`src/rtl/uart_pkg.sv`:
```
// Shared definitions for the UART transmit arbiter: FSM encoding and frame format.
package uart_pkg;

  localparam logic        STOP_BIT   = 1'b1;
  localparam int unsigned TX_FRAME_W = 9;

  typedef enum logic [1:0] {
    StIdle     = 2'd0,
    StSend     = 2'd1,
    StWaitDone = 2'd2,
    StGapWait  = 2'd3
  } arb_state_e;

endpackage

```
`src/rtl/uart_rr_picker.sv`:
```
// Combinational round-robin picker: first asserted request after last_grant, wrapping.
module uart_rr_picker #(
  parameter int unsigned NUM_REQ = 4,
  localparam int unsigned IdxW   = $clog2(NUM_REQ)
) (
  input  logic [NUM_REQ-1:0] req,
  input  logic [IdxW-1:0]    last_grant,
  output logic               valid,
  output logic [IdxW-1:0]    index
);

  int unsigned        cand;
  logic [NUM_REQ-1:0] req_sh;

  always_comb begin
    valid  = 1'b0;
    index  = '0;
    cand   = 0;
    req_sh = '0;
    // Search order last_grant+1 .. last_grant+NUM_REQ, so last_grant itself is tried last.
    for (int unsigned i = 1; i <= NUM_REQ; i++) begin
      cand   = (32'(last_grant) + i) % NUM_REQ;
      req_sh = req >> cand;
      if (!valid && req_sh[0]) begin
        valid = 1'b1;
        index = IdxW'(cand);
      end
    end
  end

endmodule

```
`src/rtl/uart_tx_arbiter.sv`:
```
// Round-robin arbiter feeding single bytes from NUM_REQ requesters to one UART transmitter.
module uart_tx_arbiter
  import uart_pkg::*;
#(
  parameter int unsigned NUM_REQ = 4,
  parameter int unsigned TIMEOUT = 1023,
  parameter int unsigned GAP     = 2,
  localparam int unsigned IdxW   = $clog2(NUM_REQ)
) (
  input  logic                    clk,
  input  logic                    reset,
  input  logic [NUM_REQ-1:0]      req,
  input  logic [8*NUM_REQ-1:0]    req_data,
  output logic [NUM_REQ-1:0]      ack,
  output logic [IdxW-1:0]         grant_id,
  output logic [TX_FRAME_W-1:0]   tx_data,
  output logic                    tx_send,
  input  logic                    tx_busy,
  output logic                    idle,
  output logic                    timeout_err
);

  localparam int unsigned CntMax = (TIMEOUT > GAP) ? TIMEOUT : GAP;
  localparam int unsigned CntW   = $clog2(CntMax + 1);

  arb_state_e            state_q, state_d;
  logic [CntW-1:0]       cnt_q, cnt_d, cnt_inc;
  logic [IdxW-1:0]       last_grant_q, last_grant_d;
  logic [IdxW-1:0]       grant_id_q, grant_id_d;
  logic [TX_FRAME_W-1:0] tx_data_q, tx_data_d;
  logic                  timeout_err_q, timeout_err_d;

  logic                  pick_valid;
  logic [IdxW-1:0]       pick_idx;
  logic [8*NUM_REQ-1:0]  data_sh;
  logic [7:0]            win_byte;

  uart_rr_picker #(
    .NUM_REQ (NUM_REQ)
  ) u_picker (
    .req        (req),
    .last_grant (last_grant_q),
    .valid      (pick_valid),
    .index      (pick_idx)
  );

  assign data_sh  = req_data >> {pick_idx, 3'b000};
  assign win_byte = data_sh[7:0];
  assign cnt_inc  = cnt_q + CntW'(1);

  // One counter serves both the SEND timeout and the GAP_WAIT spacing.
  always_comb begin
    state_d       = state_q;
    cnt_d         = cnt_q;
    last_grant_d  = last_grant_q;
    grant_id_d    = grant_id_q;
    tx_data_d     = tx_data_q;
    timeout_err_d = timeout_err_q;
    unique case (state_q)
      StIdle: begin
        if (pick_valid) begin
          tx_data_d    = {STOP_BIT, win_byte};
          grant_id_d   = pick_idx;
          last_grant_d = pick_idx;
          cnt_d        = '0;
          state_d      = StSend;
        end
      end
      StSend: begin
        if (tx_busy) begin
          cnt_d   = '0;
          state_d = StWaitDone;
        end else if (cnt_inc == CntW'(TIMEOUT)) begin
          timeout_err_d = 1'b1;
          cnt_d         = '0;
          state_d       = StGapWait;
        end else begin
          cnt_d = cnt_inc;
        end
      end
      StWaitDone: begin
        if (!tx_busy) begin
          cnt_d   = '0;
          state_d = StGapWait;
        end
      end
      StGapWait: begin
        if (cnt_inc == CntW'(GAP)) begin
          cnt_d   = '0;
          state_d = StIdle;
        end else begin
          cnt_d = cnt_inc;
        end
      end
      default: state_d = StIdle;
    endcase
  end

  always_ff @(posedge clk) begin
    if (!reset) begin
      state_q       <= StIdle;
      cnt_q         <= '0;
      last_grant_q  <= IdxW'(NUM_REQ - 1);
      grant_id_q    <= '0;
      tx_data_q     <= {STOP_BIT, 8'h00};
      timeout_err_q <= 1'b0;
    end else begin
      state_q       <= state_d;
      cnt_q         <= cnt_d;
      last_grant_q  <= last_grant_d;
      grant_id_q    <= grant_id_d;
      tx_data_q     <= tx_data_d;
      timeout_err_q <= timeout_err_d;
    end
  end

  // Ack marks the capture cycle; gated by reset because no capture happens while it is held.
  always_comb begin
    ack = '0;
    if (reset && (state_q == StIdle) && pick_valid) begin
      ack = NUM_REQ'(1) << pick_idx;
    end
  end

  assign tx_send     = (state_q == StSend);
  assign idle        = (state_q == StIdle);
  assign grant_id    = grant_id_q;
  assign tx_data     = tx_data_q;
  assign timeout_err = timeout_err_q;

endmodule
```
`config.mk`:
```
export PLATFORM = ihp-sg13g2
export DESIGN_NAME = uart_tx_arbiter
export DESIGN_NICKNAME = d
export VERILOG_FILES = /design/src/rtl/uart_pkg.sv /design/src/rtl/uart_rr_picker.sv /design/src/rtl/uart_tx_arbiter.sv
export SDC_FILE = /design/constraint.sdc
export NUM_CORES = 1
export LEC_CHECK = 0
export BUFFER_PORTS_ARGS = -buffer_cell sg13g2_buf_4
export CAP_MARGIN = 20
export CELL_PAD_IN_SITES_DETAIL_PLACEMENT = 1
export CELL_PAD_IN_SITES_GLOBAL_PLACEMENT = 1
export CORE_ASPECT_RATIO = 1.5
export CORE_MARGIN = 35
export CORE_UTILIZATION = 40
export DETAILED_ROUTE_END_ITERATION = 16
export PLACE_DENSITY = 0.87
export SYNTH_ARGS = -nofsm -noshare
export SYNTH_HDL_FRONTEND = slang
export SYNTH_SLANG_ARGS = --single-unit
```
`constraint.sdc`:
```
create_clock -name clk -period 1.65 [get_ports clk]
set_input_delay 0.0825 -clock clk [delete_from_list [all_inputs] [get_ports clk]]
set_output_delay 0.0825 -clock clk [all_outputs]
set_load 0.02 [all_outputs]
```
; After elaboration in Yosys (flattened, before gate mapping)
; Index checks and enable logic that the tools add are counted.
[classes]
n_eq_ne = 9
addsub = 5
n_mul = 0
reduce_logical = 13
shifts = 6
mux = 21
div = 0
magnitude_cmp = 0
bitwise_logic = 1
[ops]
columns = op, count
row1 = two-way mux 10 bit, 5
row2 = case mux 10 bit (4 select lines), 1
row3 = >> shifter 32 x 5 -> 8 bit, 1
row4 = two-way mux 2 bit, 9
row5 = >> shifter 4 x 2 -> 1 bit, 4
row6 = "adder 10 x 1 -> 10 bit, second input constant", 1
row7 = "equality test 10 bit, second input constant", 1
row8 = "equality test 10 x 2 -> 1 bit, second input constant", 1
row9 = case mux 2 bit (4 select lines), 1
row10 = logical AND 1 bit, 5
row11 = "adder 2 x 1 -> 2 bit, second input constant", 2
row12 = "adder 2 bit, second input constant", 2
row13 = "equality test 2 bit, second input constant", 2
row14 = two-way mux 1 bit, 4
row15 = two-way mux 4 bit, 1
row16 = "inequality test 2 bit, second input constant", 2
row17 = AND reduction 2 bit, 2
row18 = AND reduction 4 bit, 1
row19 = "<< shifter 1 x 2 -> 4 bit, first input constant", 1
row20 = logical NOT 1 bit, 3
row21 = "inequality test 3 x 1 -> 1 bit, second input constant", 1
row22 = AND reduction 3 bit, 1
row23 = "equality test 2 x 1 -> 1 bit, second input constant", 1
row24 = logical NOT 2 bit, 1
row25 = 2 further kinds, 2
[word_totals]
ff_bits = 25
out_inout_bits = 18
mem_bits_rw = 0
latchBits = 0
mem_bits_ro = 0
wordCells = 61
memories = 0
in_bits = 39

; Depth between registers and ports, before layout
; Gate-level depths: netlist of run 1.
[depth]
depth_word = 14
depth_mapped = 7
depth_no_buf = 5

; Hierarchy
; From an unflattened synthesis of run 1, not the netlist that was laid out.
[unflattened]
hier_cells = 193
hier_area_um2 = 2997.1
[modules_own_cells]
columns = mod, area_each_um2, cells_each, instances, seq_area_each_um2
row1 = uart_tx_arbiter, 2848.4, 178, 1, 1224.7
row2 = uart_rr_picker, 148.7, 15, 1, 0.0

; Least setup slack after synthesis of run 1
; OpenSTA, ideal clock, no wires.
[synth_path]
path_type = register to register
startpoint = register last_grant_q[1]
endpoint = register tx_data_q[1], in the netlist tx_data[1]
stages_incl_launch_ff = 7
setup_slack_ns = 0.427
setup_time_ns = 0.139
arrival_ns = 1.084
cell_sequence = dfrbpq_1 nand2_1 a21o_1 a221oi_1 buf_2 mux2_1 a221oi_1
[synth_via]
elab_chain_len = 13
[synth_lines]
columns = item, line
row1 = start: declaration, uart_tx_arbiter.sv:28  ; logic [IdxW-1:0] last_grant_q, last_grant_d;
row2 = start signal: assignment, uart_tx_arbiter.sv:103  ; last_grant_q <= IdxW'(NUM_REQ - 1);
row3 = start signal: assignment, uart_tx_arbiter.sv:110  ; last_grant_q <= last_grant_d;
row4 = adder 2 x 1 -> 2 bit, uart_rr_picker.sv:22  ; cand = (32'(last_grant) + i) % NUM_REQ;
row5 = >> shifter 4 x 2 -> 1 bit, uart_rr_picker.sv:23  ; req_sh = req >> cand;
row6 = two-way mux 1 bit, uart_rr_picker.sv:24  ; if (!valid && req_sh[0]) begin
row7 = logical NOT 1 bit, uart_rr_picker.sv:24
row8 = logical AND 1 bit, uart_rr_picker.sv:24
row9 = two-way mux 1 bit, uart_rr_picker.sv:24
row10 = logical NOT 1 bit, uart_rr_picker.sv:24
row11 = logical AND 1 bit, uart_rr_picker.sv:24
row12 = two-way mux 1 bit, uart_rr_picker.sv:24
row13 = logical NOT 1 bit, uart_rr_picker.sv:24
row14 = logical AND 1 bit, uart_rr_picker.sv:24
row15 = two-way mux 2 bit or two-way mux 1 bit (tied branches), uart_rr_picker.sv:24
row16 = >> shifter 32 x 5 -> 8 bit or AND reduction 2 bit (tied branches), --
row17 = end signal: assignment, uart_tx_arbiter.sv:105  ; tx_data_q <= {STOP_BIT, 8'h00};
row18 = end signal: assignment, uart_tx_arbiter.sv:112  ; tx_data_q <= tx_data_d;
row19 = end: declaration, uart_tx_arbiter.sv:30  ; logic [TX_FRAME_W-1:0] tx_data_q, tx_data_d;
; Parallel ways exist; a longest one is shown, timed or not.
; A chain may end at the register's enable or synchronous reset.

; Worst setup path after layout of run 1
[layout_path]
startpoint = register last_grant_q[1]
endpoint = output port ack[2]
[layout_via]
elab_chain_len = 14
[layout_lines]
columns = item, line
row1 = adder 2 x 1 -> 2 bit, uart_rr_picker.sv:22
row2 = >> shifter 4 x 2 -> 1 bit, uart_rr_picker.sv:23
row3 = two-way mux 1 bit, uart_rr_picker.sv:24
row4 = logical NOT 1 bit, uart_rr_picker.sv:24
row5 = logical AND 1 bit, uart_rr_picker.sv:24
row6 = two-way mux 1 bit, uart_rr_picker.sv:24
row7 = logical NOT 1 bit, uart_rr_picker.sv:24
row8 = logical AND 1 bit, uart_rr_picker.sv:24
row9 = two-way mux 1 bit, uart_rr_picker.sv:24
row10 = logical NOT 1 bit, uart_rr_picker.sv:24
row11 = logical AND 1 bit, uart_rr_picker.sv:24
row12 = two-way mux 2 bit or two-way mux 1 bit (tied branches), uart_rr_picker.sv:24
row13 = << shifter 1 x 2 -> 4 bit or logical AND 1 bit (tied branches), "uart_tx_arbiter.sv:121, uart_tx_arbiter.sv:120"
row14 = two-way mux 4 bit (*), uart_tx_arbiter.sv:120  ; if (reset && (state_q == StIdle) && pick_valid) begin
row15 = end: declaration, uart_tx_arbiter.sv:14  ; output logic [NUM_REQ-1:0] ack,
; Every way passes the cells marked *; elsewhere a longest branch is shown, timed or not.

==> results of run 1 <==
## worst min-delay path: stages
cell,delay (ps)
buf_4,70
o21ai_1,50
a221oi_1,30
## Yosys cell counts
library cell and count:
inv_1 40, dfrbpq_1 25, nor2_1 20, mux2_1 17, o21ai_1 14, nand2_1 13
a221oi_1 11, xor2_1 8, a21oi_1 7, and2_1 7, buf_2 5, buf_1 4
nand3_1 4, nand4_1 4, and3_1 3, nand2b_1 3, nor3_1 3, a21o_1 2
nand3b_1 2, nor2b_1 2, nor2b_2 2, nor4_1 2, or4_1 2, a22oi_1 1
nor4_2 1, or2_1 1, tiehi 1, xnor2_1 1
## cell families (layout without fill, tap and decap cells)
family	count (synthesis)	in the layout	share of synthesized area [%]
AND/OR/NAND/NOR	69	69	21.0
flip-flops	25	25	41.2
multiplexers	17	17	10.4
AO/OA/AOI/OAI	35	35	13.0
XOR/XNOR	9	9	4.39
other	1	26	0.244
buffers and inverters	49	121	9.82
## per-stage QoR
stage          worst slack [ps]  power (mW)
6_report                    194        1.51
4_1_cts                     171        1.53
3_5_place_dp                250        1.27
2_1_floorplan               427        1.10
3_3_place_gp                305        1.26
5_1_grt                    66.1        1.58
## worst paths after layout
check / startpoint / to
setup / recovery: last_grant_q[1] / ack[2]
hold reg to reg: timeout_err / timeout_err
setup reg to reg: last_grant_q[1] / tx_data[6]
hold / removal: reset / tx_data[5]
## per-layer routing
layer	up-vias	track usage [%]	wire, µm
Metal1	869	-	-
Metal2	676	11.5	4440
Metal3	14	6.88	3250
Metal4	0	0	99
Metal5	-	0	0
## power by group through the flow
| stage | clock network (mW) | registers [mW] | logic, mW |
|---|---|---|---|
| global route | 0.286 | 0.901 | 0.395 |
| CTS | 0.261 | 0.898 | 0.366 |
| global placement | 0 | 0.906 | 0.356 |
| detailed placement | 0 | 0.908 | 0.363 |
| finish | 0.251 | 0.898 | 0.361 |
| floorplan | 0 | 0.920 | 0.183 |
## area by class of cell
| class | instances | share of cell area, % |
|---|---|---|
| multi-input combinational | 130 | 35.4 |
| sequential | 25 | 29.9 |
| clock buffer | 5 | 1.77 |
| timing repair buffer | 73 | 22.7 |
| inverter | 40 | 5.31 |
| clock inverter | 3 | 0.398 |
| tie | 26 | 4.60 |
## flip-flops by register name, summed over array words and instances, names as in the netlist
signal / cells
cnt_q: 10
grant_id: 2
last_grant_q: 2
state_q: 2
timeout_err: 1
tx_data: 8
==> reports/results.ini, run 1 <==
[worst_setup_path]
crit_fanout = 8
cp.depth = 7
critPathKind = reg2out
r2r_cells = 7
crit_buf_inv = 3
cp_data_required_time_ps = 1570
start_kind = flip-flop
critPathSlowestCell = dfrbpq_1
end_kind = primary output
cp_slowest_stage_delay_ps = 260
worst_path_most_repeated_cell = buf_1
crit_chain = nand2_1 -> a21o_1 -> a221oi_1 -> buf_1 -> buf_1 -> and3_1 -> buf_4
cp.arrival_ps = 1370
regToRegSetupSlack_ps = 210
critPathTopFamily = buffers and inverters

[yosys]
synth_cells = 205
synthTopCellsByArea = dfrbpq_1, mux2_1, inv_1
syn_area_um2 = 2980
yosysWarnings = 1
syn_area_per_cell_um2 = 14.5
synth_seq_area_share_pct = 41.2
synth_top_area_share_pct = 41.2
synth_top_area_cell = dfrbpq_1
synth_seq_cells = 25
synth.distinct_cells = 28

[floorplanning]
tapCellCount = 0
row_count = 27
die_area_um2 = 24700
fp.dieH_um = 176
io_pins = 57
core_um2 = 7150
initial_core_util_pct = 41.6
die_w_um = 140

[route]
finalWirelength_um = 7790
dr.pass1.iters = 4
drt-vias-per-instance = 5.16
wire_per_inst_um = 25.8
ant_nets = 0
vias = 1559
drt-initial-drc-count = 53
route.detailed.drc = 0

[cts]
cts_buffers = 5
clk_pin_slew_ps = 50
ctsResizeCount = 0
cts_hold_buf = 0
htree_levels = 2
clk_latency_ps = 200
cts_tree = done
cts_buffer_depth = 2
postCtsSetupBuffers = 0
clock_sink_count = 25
cts.root.buffer_cell = buf_4

[sta]
hold-worst-slack_ps = 73.0
skew_ps = 4.67
finalCritPeriodShare_pct = 88.2
rsz0062_at_grt = no
setup_tns_ps = 0
max_slew_margin_pct = 85.4
tightest_slew_ps = 367
drv_fanout = 0
hold_viol = 0
slew_violations = 0
setup-violations-final = 0
clock.fmax_mhz = 687
min_period_ps = 1460

[power]
switchingPower_uw = 330
p_seq_share_pct = 59.5
ir_worst_vdd_mv = 5.36
p_int_mw = 1.18
power.density_nw_per_um2 = 368
p_leak_nw = 179
pwr-share-clk_pct = 16.6
switching_share_pct = 21.9
p_comb_share_pct = 23.9

[final_layout]
seqCellArea_um2 = 1220
stdcell_area_um2 = 4100
area_growth_pct = 37.9
nNetsFinal = 340
fin_util_pct = 57.4
layout_commonest_cell = buf_4
nFillCells = 534
drive_gt1_share_pct = 21.2
multi_input_area_um2 = 1450
antennaDiodeCount = 0
final_cell_mix = buf_4, inv_1, tiehi, dfrbpq_1, nor2_1
finalNonFillerCells = 302

[global_route]
grt_pass1_vias = 1730
antenna_found_initial = 0
grt_max_degree = 9
overflow = 0
grt_use_total_pct = 4.47
grt_pass1_wl_um = 12000

[hold_path]
hp-class = in2reg
holdPathStages = 3

[placed_design]
portBuffers = 55
placed_area_um2 = 4010
dp_hpwl_um = 6780
dp_cells = 294
place_congestion = 0.559

[status]
status = finished, final reports clean

[job]
drv_cap = 0

(Power assumes the default switching activity.)
==> inputs of run 2 (changes only) <==
- CORE_UTILIZATION: 40 -> 43
- PLACE_DENSITY: 0.87 -> 0.92
- clock period: 1.65 -> 1.76 ns (I/O delays scaled with it)
==> run 2 against run 1 <==
Compared with the run above: clock-buffer cell count is the same; flip-flop and latch count is the same; cell count shrank 1.3%; final area shrank 0.71%; clock power shrank 6%; routed wire length grew 4.9%; non-clock buffer count shrank 4; clock skew grew 1.2 ps; highest routed layer unchanged; power shrank 6.6%; setup slack gained 80 ps; sequential share of layout area grew 0.21 points.
==> reports/results.ini, run 2 (synthesized netlist as in run 1, its figures left out) <==
[final_layout]
nNetsFinal = 336
multi_input_area_um2 = 1450
antennaDiodeCount = 0
seqCellArea_um2 = 1220
finalNonFillerCells = 298
largest_reg_flops = 10
regMostFlops = cnt_q
drive_gt1_share_pct = 21.5
nFillCells = 483
layout_commonest_cell = buf_4
final_cell_mix = buf_4, inv_1, tiehi, dfrbpq_1, nor2_1
area_growth_pct = 36.9

[sta]
skew_ps = 5.83
min_period_ps = 1490
finalCritPeriodShare_pct = 84.4
setup-violations-final = 0
rsz0062_at_grt = no
drv_fanout = 0
max_slew_margin_pct = 78.8
hold_viol = 0
clock.fmax_mhz = 673
setup_tns_ps = 0
slew_violations = 0
tightest_slew_ps = 531

[global_route]
grt_pass1_wl_um = 12200
grt_max_degree = 9
gr-usage-metal4_pct = 0.0193
grt_use_total_pct = 4.72
overflow = 0
globalRoutemetal2Util_pct = 12.7
grt_use_metal3_pct = 6.91
grt_pass1_vias = 1690
antenna_found_initial = 0
top_usage_layer = Metal2

[route]
drt-initial-drc-count = 107
vias = 1589
dr.pass1.iters = 4
wire_per_inst_um = 27.4
ant_nets = 0
finalWirelength_um = 8180
drt-vias-per-instance = 5.33
route.detailed.drc = 0

[cts]
cts_buffer_depth = 2
clk_pin_slew_ps = 50
cts_buffers = 5
cts_tree = done
cts_hold_buf = 0
clock_sink_count = 25
ctsResizeCount = 0
cts.root.buffer_cell = buf_4
postCtsSetupBuffers = 0
clk_latency_ps = 190
htree_levels = 2

[worst_setup_path]
cp_data_required_time_ps = 1810
critPathKind = reg2reg
crit_fanout = 8
end_kind = flip-flop
cp.arrival_ps = 1530
start_kind = flip-flop

[placed_design]
place_congestion = 0.554
portBuffers = 55
dp_cells = 290
dp_hpwl_um = 7120

[floorplanning]
die_area_um2 = 23700
core_um2 = 6650
initial_core_util_pct = 44.7
fp.dieH_um = 172
tapCellCount = 0
die_w_um = 138
io_pins = 57
row_count = 26

[power]
power.density_nw_per_um2 = 346
ir_worst_vdd_mv = 2.53
p_leak_nw = 151

[job]
drv_cap = 0

[hold_path]
hp-class = in2reg

[status]
status = finished, final reports clean

run 2: changes by cell type in the layout (fill, tap and decap cells not counted), sizes merged:
cell  change
buf       -4
run 2: power by group:
part,internal (mW),switching (mW)
logic,0.173,0.162
registers,0.819,0.0207
clock network,0.110,0.125
run 2: cell type report:
class	instances	area share [%]
clock buffer	5	1.78
clock inverter	3	0.401
inverter	40	5.35
multi-input combinational	130	35.6
sequential	25	30.1
tie	26	4.63
timing repair buffer	69	22.1
run 2: stage by stage:
step	instance area [µm²]	util, %	setup WS [ps]	total power [mW]	hold slack, ps
detailed placement	3980	59.9	292	1.19	280
global route	4070	61.2	187	1.47	78.0
finish	4070	61.2	274	1.41	77.7
global placement	3980	59.9	369	1.18	277
floorplan	3160	-	537	1.03	261
CTS	4070	61.2	268	1.42	72.8
run 2: critical path, stage by stage (launching register included):
cell	delay, ps
dfrbpq_1	250
nand2_1	70
a21o_1	120
a221oi_1	150
buf_2	160
buf_1	220
mux2_1	210
a221oi_1	150
run 2: path summary, 6_finish.rpt:
| kind | endpoint | depth (start not counted) | slack [ps] | startpoint |
|---|---|---|---|---|
| worst min register to register | timeout_err | 2 | 290 | timeout_err |
| worst min-delay path | tx_data[5] | 3 | 80 | reset |
| worst max-delay path | tx_data[4] | 7 | 270 | last_grant_q[1] |
| worst max register to register | tx_data[4] | 7 | 270 | last_grant_q[1] |
run 2: per-layer routing:
metal	vias to the layer above	routed length [µm]
Metal1	862	-
Metal2	700	4600
Metal3	27	3360
Metal4	0	220
Metal5	-	0
==> inputs of run 3 (changes only) <==
- CORE_UTILIZATION: 43 -> 40
- PLACE_DENSITY: 0.92 -> 0.87
- clock period: 1.76 -> 1.5 ns (I/O delays scaled with it)
==> run 3 against run 2 <==
Compared with the run above: sequential power up 18%; final area up 0.62%; hold slack lost 18 ps; critical path depth did not move; clock-buffer cell count stayed put; global-route usage fell by 0.37 points; largest cell class unchanged.
==> reports/results.ini, run 3 (synthesized netlist as in run 1, its figures left out) <==
[route]
route.detailed.drc = 0
ant_nets = 0
finalWirelength_um = 7750
dr.pass1.iters = 4
wire_per_inst_um = 25.7
vias = 1540
drt-vias-per-instance = 5.12
drt-initial-drc-count = 70

[cts]
htree_levels = 2
cts_hold_buf = 0
cts_buffer_depth = 2
clock_sink_count = 25
cts.root.buffer_cell = buf_4
cts_tree = done
clk_latency_ps = 200
clk_pin_slew_ps = 50
cts_buffers = 5

[sta]
min_period_ps = 1350
final.setup.worst_slack_ps = 153
max_slew_margin_pct = 88.8
rsz0062_at_grt = no
tightest_slew_ps = 281
slew_violations = 0
clock.fmax_mhz = 742
drv_fanout = 0
setup-violations-final = 0
skew_ps = 4.35
finalCritPeriodShare_pct = 89.8
hold_viol = 0
setup_tns_ps = 0

[placed_design]
place_ws_ps = 113
dp_hpwl_um = 6770
portBuffers = 55
dp_cells = 292
place_congestion = 0.561

[final_layout]
finalNonFillerCells = 301
layout_commonest_cell = buf_4
area_growth_pct = 37.7
antennaDiodeCount = 0
largest_reg_flops = 10
regMostFlops = cnt_q
multi_input_area_um2 = 1450
fin_util_pct = 57.3
seqCellArea_um2 = 1230
nFillCells = 522
nNetsFinal = 339
final_cell_mix = buf_4, inv_1, tiehi, dfrbpq_1, nor2_1
drive_gt1_share_pct = 21.9

[floorplanning]
tapCellCount = 0
initial_core_util_pct = 41.6
die_area_um2 = 24700
row_count = 27
io_pins = 57
die_w_um = 140
fp.dieH_um = 176
core_um2 = 7150

[worst_setup_path]
crit_fanout = 8
critPathKind = reg2out
crit_end = ack[2]
r2r-start = last_grant_q[1]
reg2reg_to = tx_data[2]
cp_data_required_time_ps = 1420
start_kind = flip-flop
crit_start = last_grant_q[1]
end_kind = primary output
cp.arrival_ps = 1270
r2r_cells = 7
regToRegSetupSlack_ps = 220

[status]
status = finished, final reports clean

[job]
drv_cap = 0

[power]
finalPower_mw = 1.66
p_leak_nw = 181
power.density_nw_per_um2 = 405
ir_worst_vdd_mv = 2.85

[hold_path]
holdPathStages = 3
hp-class = in2reg

[global_route]
grt_pass1_vias = 1640
grt_max_degree = 9
antenna_found_initial = 0
grt_pass1_wl_um = 11600
grt_use_total_pct = 4.35
overflow = 0

run 3: cell types whose count changed in the layout (fill, tap and decap cells not counted), sizes merged:
cell	change
buf	+3
run 3: layout make-up:
cell class | instances | area share (%)
multi-input cells | 130 | 35.4
flip-flops and latches | 25 | 29.9
repair buffers | 72 | 22.6
inverters | 40 | 5.31
tie cells | 26 | 4.60
clock buffers | 5 | 1.77
clock inverters | 3 | 0.398
run 3: what timing repair did:
action,CTS,global route
setup buffers,0,1
resized for setup,0,1
endpoints found under the setup margin,0,11
run 3: metal layers:
| metal | GRT usage, % | wire, µm | up-vias |
|---|---|---|---|
| Metal5 | 0 | 0 | - |
| Metal4 | 0 | 123 | 0 |
| Metal3 | 6.55 | 3140 | 19 |
| Metal2 | 11.3 | 4490 | 656 |
| Metal1 | - | - | 865 |
run 3: through the flow:
step / hold WS (ps) / cell area [µm²]
floorplan: 248 / 3160
global placement: 269 / 4000
detailed placement: 273 / 4000
CTS: 55.5 / 4090
global route: 62.9 / 4100
finish: 60.1 / 4100
run 3: power by group:
part | internal, mW | switching [mW]
Combinational | 0.207 | 0.186
Sequential | 0.961 | 0.0260
Clock | 0.129 | 0.150
Total | 1.30 | 0.362
run 3: worst max-delay path, cell delays in order (launching register included):
cell and delay [ps]:
dfrbpq_2 230, nand2_1 60, a21o_1 120, a221oi_1 130
buf_2 130, buf_1 140, and3_1 160, buf_4 110
run 3: how the worst min path moves through the flow:
stage	from	end	slack [ps]
floorplan	tx_busy	cnt_q[1]	250
global placement	reset	state_q[0]	270
detailed placement	reset	state_q[0]	270
CTS	reset	state_q[0]	60
global route	reset	state_q[0]	60
finish	reset	state_q[0]	60
